--- src/rtl/novacore_cfg_pkg.sv ---
// Shared types and constants for the NovaCORE configuration loader.
// Beat layout is {dim, uid, payload} with dim in the MSBs.
package novacore_cfg_pkg;

    typedef enum logic [2:0] {
        S_IDLE,
        S_LOAD,
        S_SWITCH,
        S_SETUP,
        S_CLKHI,
        S_HOLD,
        S_FINISH
    } cfg_state_e;

    localparam logic MODE_CFG = 1'b0;
    localparam logic MODE_RUN = 1'b1;

    localparam int DEF_BUS_W = 74;
    localparam int DEF_UID_W = 9;
    localparam int UID_LSB   = DEF_BUS_W;
    localparam int DIM_LSB   = DEF_UID_W + DEF_BUS_W;

    // Offsets for non-default widths.
    function automatic int uid_lsb(input int bus_w);
        return bus_w;
    endfunction

    function automatic int dim_lsb(input int uid_w, input int bus_w);
        return uid_w + bus_w;
    endfunction

endpackage

--- src/rtl/novacore_cfg_strobe.sv ---
// c_clk generator: on go, runs SETUP (low), HIGH (high), HOLD (low) phases
// off one shared down-counter; adv marks each phase end, fin the HOLD end.
module novacore_cfg_strobe #(
    parameter int SETUP_CYC = 1,
    parameter int HIGH_CYC  = 2,
    parameter int HOLD_CYC  = 1
) (
    input  logic clk,
    input  logic rst_n,
    input  logic go,
    output logic adv,
    output logic fin,
    output logic c_clk
);

    localparam int MAXC = (SETUP_CYC > HIGH_CYC) ?
                          ((SETUP_CYC > HOLD_CYC) ? SETUP_CYC : HOLD_CYC) :
                          ((HIGH_CYC > HOLD_CYC) ? HIGH_CYC : HOLD_CYC);
    localparam int CW = (MAXC < 2) ? 1 : $clog2(MAXC);

    typedef enum logic [1:0] {P_IDLE, P_SETUP, P_HI, P_HOLD} phase_e;

    phase_e        ph_q, ph_d;
    logic [CW-1:0] cnt_q, cnt_d;
    logic          c_clk_q, c_clk_d;
    logic          cnt_zero;

    assign cnt_zero = (cnt_q == '0);
    assign adv      = (ph_q != P_IDLE) && cnt_zero;
    assign fin      = (ph_q == P_HOLD) && cnt_zero;
    assign c_clk    = c_clk_q;

    always_comb begin
        ph_d    = ph_q;
        cnt_d   = cnt_q;
        c_clk_d = c_clk_q;
        case (ph_q)
            P_IDLE: if (go) begin
                ph_d    = P_SETUP;
                cnt_d   = CW'(SETUP_CYC - 1);
                c_clk_d = 1'b0;
            end
            P_SETUP: if (cnt_zero) begin
                ph_d    = P_HI;
                cnt_d   = CW'(HIGH_CYC - 1);
                c_clk_d = 1'b1;
            end else begin
                cnt_d = cnt_q - CW'(1);
            end
            P_HI: if (cnt_zero) begin
                ph_d    = P_HOLD;
                cnt_d   = CW'(HOLD_CYC - 1);
                c_clk_d = 1'b0;
            end else begin
                cnt_d = cnt_q - CW'(1);
            end
            P_HOLD: if (cnt_zero) begin
                ph_d = P_IDLE;
            end else begin
                cnt_d = cnt_q - CW'(1);
            end
            default: ph_d = P_IDLE;
        endcase
    end

    always_ff @(posedge clk or negedge rst_n) begin
        if (!rst_n) begin
            ph_q    <= P_IDLE;
            cnt_q   <= '0;
            c_clk_q <= 1'b0;
        end else begin
            ph_q    <= ph_d;
            cnt_q   <= cnt_d;
            c_clk_q <= c_clk_d;
        end
    end

endmodule

--- src/rtl/novacore_cfg_loader.sv ---
// NovaCORE configuration sequencer: takes host beats over valid/ready, drives
// the fabric config port with strobed writes, then releases the fabric to run.
module novacore_cfg_loader
    import novacore_cfg_pkg::*;
#(
    parameter int BUS_W     = 74,
    parameter int UID_W     = 9,
    parameter int DIM_W     = 2,
    parameter int SETUP_CYC = 1,
    parameter int HIGH_CYC  = 2,
    parameter int HOLD_CYC  = 1,
    parameter int CNT_W     = 16
) (
    input  logic                         clk,
    input  logic                         rst_n,
    input  logic                         start,
    input  logic                         s_valid,
    output logic                         s_ready,
    input  logic [DIM_W+UID_W+BUS_W-1:0] s_data,
    input  logic                         s_last,
    output logic                         busy,
    output logic                         done,
    output logic [CNT_W-1:0]             cfg_count,
    output logic                         mode,
    output logic [BUS_W-1:0]             c_bus,
    output logic [UID_W-1:0]             c_uid,
    output logic                         c_clk,
    output logic [DIM_W-1:0]             c_dimension,
    output logic                         c_dimswitch
);

    localparam int U_LSB = uid_lsb(BUS_W);
    localparam int D_LSB = dim_lsb(UID_W, BUS_W);

    cfg_state_e       state_q, state_d;
    logic             mode_q, mode_d;
    logic             s_ready_q, s_ready_d;
    logic             busy_q, busy_d;
    logic             done_q, done_d;
    logic             last_q, last_d;
    logic             dsw_q, dsw_d;
    logic [CNT_W-1:0] cnt_q, cnt_d;
    logic [BUS_W-1:0] bus_q, bus_d;
    logic [UID_W-1:0] uid_q, uid_d;
    logic [DIM_W-1:0] dim_q, dim_d;

    logic             hs, go, adv, fin;
    logic [DIM_W-1:0] beat_dim;

    assign hs       = s_ready_q && s_valid;
    assign beat_dim = s_data[D_LSB +: DIM_W];

    novacore_cfg_strobe #(
        .SETUP_CYC (SETUP_CYC),
        .HIGH_CYC  (HIGH_CYC),
        .HOLD_CYC  (HOLD_CYC)
    ) u_strobe (
        .clk   (clk),
        .rst_n (rst_n),
        .go    (go),
        .adv   (adv),
        .fin   (fin),
        .c_clk (c_clk)
    );

    always_comb begin
        state_d = state_q;
        mode_d  = mode_q;
        done_d  = 1'b0;
        last_d  = last_q;
        dsw_d   = 1'b0;
        cnt_d   = cnt_q;
        bus_d   = bus_q;
        uid_d   = uid_q;
        dim_d   = dim_q;
        go      = 1'b0;
        case (state_q)
            S_IDLE: if (start) begin
                state_d = S_LOAD;
                mode_d  = MODE_CFG;
                cnt_d   = '0;
            end
            S_LOAD: if (hs) begin
                bus_d  = s_data[BUS_W-1:0];
                uid_d  = s_data[U_LSB +: UID_W];
                last_d = s_last;
                if (beat_dim != dim_q) begin
                    state_d = S_SWITCH;
                    dim_d   = beat_dim;
                    dsw_d   = 1'b1;
                end else begin
                    state_d = S_SETUP;
                    go      = 1'b1;
                end
            end
            S_SWITCH: begin
                state_d = S_SETUP;
                go      = 1'b1;
            end
            S_SETUP: if (adv) state_d = S_CLKHI;
            S_CLKHI: if (adv) state_d = S_HOLD;
            S_HOLD: if (fin) begin
                if (cnt_q != '1) cnt_d = cnt_q + CNT_W'(1);
                if (last_q) begin
                    state_d = S_FINISH;
                    mode_d  = MODE_RUN;
                    done_d  = 1'b1;
                end else begin
                    state_d = S_LOAD;
                end
            end
            S_FINISH: state_d = S_IDLE;
            default:  state_d = S_IDLE;
        endcase
        s_ready_d = (state_d == S_LOAD);
        busy_d    = (state_d != S_IDLE);
    end

    always_ff @(posedge clk or negedge rst_n) begin
        if (!rst_n) begin
            state_q   <= S_IDLE;
            mode_q    <= MODE_CFG;
            s_ready_q <= 1'b0;
            busy_q    <= 1'b0;
            done_q    <= 1'b0;
            last_q    <= 1'b0;
            dsw_q     <= 1'b0;
            cnt_q     <= '0;
            bus_q     <= '0;
            uid_q     <= '0;
            dim_q     <= '0;
        end else begin
            state_q   <= state_d;
            mode_q    <= mode_d;
            s_ready_q <= s_ready_d;
            busy_q    <= busy_d;
            done_q    <= done_d;
            last_q    <= last_d;
            dsw_q     <= dsw_d;
            cnt_q     <= cnt_d;
            bus_q     <= bus_d;
            uid_q     <= uid_d;
            dim_q     <= dim_d;
        end
    end

    assign s_ready     = s_ready_q;
    assign busy        = busy_q;
    assign done        = done_q;
    assign cfg_count   = cnt_q;
    assign mode        = mode_q;
    assign c_bus       = bus_q;
    assign c_uid       = uid_q;
    assign c_dimension = dim_q;
    assign c_dimswitch = dsw_q;

endmodule

--- config.mk ---
export PLATFORM = asap7
export DESIGN_NAME = novacore_cfg_loader
export DESIGN_NICKNAME = d
export VERILOG_FILES = /design/src/rtl/novacore_cfg_pkg.sv /design/src/rtl/novacore_cfg_strobe.sv /design/src/rtl/novacore_cfg_loader.sv
export SDC_FILE = /design/constraint.sdc
export NUM_CORES = 1
export LEC_CHECK = 0
export ABC_AREA = 1
export CELL_PAD_IN_SITES_DETAIL_PLACEMENT = 0
export CELL_PAD_IN_SITES_GLOBAL_PLACEMENT = 2
export CORE_AREA = 1.2 1.2 19.3 19.5
export CORNER = BC
export CTS_CLUSTER_DIAMETER = 8
export CTS_CLUSTER_SIZE = 12
export DETAILED_ROUTE_END_ITERATION = 7
export DIE_AREA = 0 0 20.5 20.7
export DONT_BUFFER_PORTS = 1
export PLACE_DENSITY_LB_ADDON = 0.1
export SETUP_SLACK_MARGIN = 10.0
export SLEW_MARGIN = 40
export SYNTH_ARGS = -nofsm -noshare
export SYNTH_HDL_FRONTEND = slang
export SYNTH_SLANG_ARGS = --single-unit
--- constraint.sdc ---
# times in ps, capacitances in fF
create_clock -name clk -period 250 [get_ports clk]
set_input_delay 37.5 -clock clk [delete_from_list [all_inputs] [get_ports clk]]
set_output_delay 37.5 -clock clk [all_outputs]
set_load 5 [all_outputs]
==> results_dict.tcl <==
set metrics [dict create \
    synth-seq-cells 114 \
    ir_drop_mv 7.40 \
    status "completed" \
    clock_latency_ps 62 \
    cp_top_family "simple AND/OR/NAND/NOR gates" \
    dp_hpwl_um 1470 \
    cp.arrival_ps 279 \
    drc 0 \
    routedWlPerCell_um 2.12 \
    combPwrFrac_pct 45.3 \
    fin_crit_ps 233 \
    tightestPinTransition_ps 208 \
    vias 6253 \
    path_class "reg -> reg" \
    routed-wl-m3_um 985 \
    internal_power_mw 2.13 \
    grt_pass1_wl_um 3190 \
    preCtsSetupSlack_ps 19.8 \
    drive_gt1_share_pct 28.6 \
    power_frac_seq_pct 30.2 \
    drt-m2-wl_um 810 \
    grt_overflow 0 \
    io_pins 197 \
    grt_pass1_vias 5882 \
    r2r_start "state_q[0]" \
    p_sw_share_pct 41.3 \
    clk_pin_slew_ps 10 \
    fin_util_pct 32.9 \
    period_share_pct 93.2 \
    setup_violations 0 \
    cp_cell_sequence "INVx2 -> AND3x2 -> BUFx24 -> AND3x1 -> BUFx2 -> AO21x1" \
    grt_max_degree 115 \
    setup_slack_ps 16.9 \
    ys_warn_count 1 \
    skew_ps 3.03 \
    dr.pass1.iters 3 \
    leakage_nw 51.5 \
    critPathLaunchType "flop" \
    crit_slowest_cell "DFFASRHQNx1" \
    first_iter_violations 109 \
    slowest_delay_ps 51 \
    cap_viol_max_count 0 \
    synth_area_um2 80.9 \
    drt-total-wl_um 2150 \
    power_density_mw_per_mm2 33800 \
    layout.cells.non_filler 1014 \
    final_common_cell "BUFx2" \
    fill_cells 1621 \
    cts_sinks 114 \
    via_per_inst 6.17 \
    rsz0062_at_grt "no" \
    fin_tns_setup_ps 0 \
    critPathCaptureType "flop" \
    switchingPower_mw 1.50 \
    die_w_um 20.5 \
    relSlewSlack_pct 35.1 \
    cts_tree "done" \
    antenna_cells 0 \
    h-tree-depth 4 \
    cts.path.max_buffers 2 \
    die_y_um 20.7 \
    root_buffer "BUFx4" \
    dr_wl_m4_um 208 \
    initial_core_util_pct 24.8 \
    synthToLayoutAreaGrowth_pct 32.7 \
    final_nets 959 \
    path_buf_inv 3 \
    core_area_um2 326 \
    port_buffers 0 \
    dieArea_um2 424 \
    rrSetupSlack_ps 17 \
    report.final.slew_viol_count 0 \
    hold_path.class "in -> async" \
    cts_made_buffers 17 \
    dp.cells 805 \
    yosys.cell_types.count 30 \
    syn_area_per_cell_um2 0.139 \
    critPathLaunch "state_q[0]" \
    seq_area_frac_synth_pct 53.4 \
    hold_ws_ps 0.275 \
    final_cell_mix "BUFx2 (177), INVx1 (123), DFFASRHQNx1 (114), TIEHIx1 (114)" \
    gp_congestion 0.524 \
    cp_max_fo 82 \
    detail-route-antenna-nets 0 \
    fmax_ghz 4.29 \
    syn-instance-count 580 \
    critPathRequiredTime_ps 296 \
    track_usage_pct 6.09 \
    num_rows 67 \
    hold_viol_final 0 \
    clkPwrFrac_pct 24.5 \
]
-- registers in the layout, summed over array words and instances, names as in the netlist, 2 cells and up --
signal,flops
c_bus,74
cfg_count,16
c_uid,9
state_q,3
c_dimension,2
u_strobe.ph_q,2
-- path summary, 6_finish.rpt --
kind	end	cells past startpoint
max in group asynchronous	cfg_count[2]	3
setup reg to reg	c_bus[61]	6
setup / recovery	c_bus[61]	6
hold reg to reg	u_strobe.c_clk	1
hold / removal	c_bus[45]	3
min in group clk	c_bus[31]	4
-- per-stage QoR --
step	power [mW]	cell area (um^2)
2_1_floorplan	2.48	85.8
3_3_place_gp	2.64	88.6
3_5_place_dp	2.64	88.6
4_1_cts	3.65	107
5_1_grt	3.76	107
6_report	3.62	107
-- power groups by stage --
stage / sequential, mW / combinational [mW] / clock, mW
floorplan: 1.10 / 1.38 / 0
global placement: 1.11 / 1.53 / 0
detailed placement: 1.11 / 1.53 / 0
finish: 1.10 / 1.64 / 0.888
global route: 1.11 / 1.72 / 0.932
CTS: 1.10 / 1.64 / 0.909
-- cells in the mapped netlist --
cell / count / area share, %
BUFx3: 1 / 0.11
AOI211x1: 1 / 0.22
AO22x1: 1 / 0.16
AND2x2: 6 / 0.65
BUFx4f: 1 / 0.14
AO31x2: 1 / 0.29
TIEHIx1: 1 / 0.054
OA21x2: 3 / 0.38
OA31x2: 1 / 0.27
NAND2x2: 3 / 0.54
XNOR2x2: 1 / 0.20
BUFx6f: 1 / 0.18
OAI21x1: 22 / 3.2
NOR2x1: 21 / 2.3
NOR2x2: 2 / 0.36
DFFASRHQNx1: 114 / 53
XOR2x2: 10 / 2.0
INVx2: 1 / 0.072
INVx3: 1 / 0.090
INVx1: 123 / 6.7
AO21x1: 95 / 10
NAND3x1: 2 / 0.40
AOI21x1: 1 / 0.14
OR4x1: 1 / 0.13
AND3x1: 96 / 10
BUFx12f: 1 / 0.32
BUFx2: 30 / 2.7
AND4x1: 2 / 0.25
NOR3x1: 2 / 0.40
NAND2x1: 35 / 3.8
-- metal layers --
metal,GRT usage (%),share of wire [%],vias up
M7,0,0,-
M6,0,0,0
M5,2.91,6.8,2
M4,2.83,9.7,149
M3,11.6,46,378
M2,12.7,38,3436
M1,-,-,2288
-- final cells by class --
| type | count | area [um^2] | share of cell area (%) |
|---|---|---|---|
| well taps | 134 | 3.91 | 3.64 |
| clock inverters | 1 | 0.0729 | 0.0679 |
| tie cells | 114 | 4.99 | 4.64 |
| repair buffers | 191 | 14.8 | 13.8 |
| clock buffers | 29 | 5.50 | 5.12 |
| multi-input cells | 306 | 29.4 | 27.4 |
| flip-flops and latches | 114 | 43.2 | 40.3 |
| inverters | 125 | 5.51 | 5.13 |
-- logic make-up (layout without fill, tap and decap cells) --
family,count (synthesis),after routing,share of synthesized area [%]
DFF,114,114,53.4
other,1,114,0.0541
xor gates and xnor gates,11,11,2.18
buffers and inverters,159,346,10.3
AOI/OAI and AO/OA,125,125,14.9
and+or+nand+nor,170,170,19.2
-- tightest hold or removal path, cell delays in order --
cell and delay, ps:
BUFx2 10, BUFx2 12, BUFx8 28
-- timing repair --
item | CTS | global route
endpoints found under the hold margin | 201 | 5
hold buffers | 169 | 7
setup buffers | 0 | 3
endpoints found under the setup margin | 0 | 59
(Power assumes the default switching activity.)
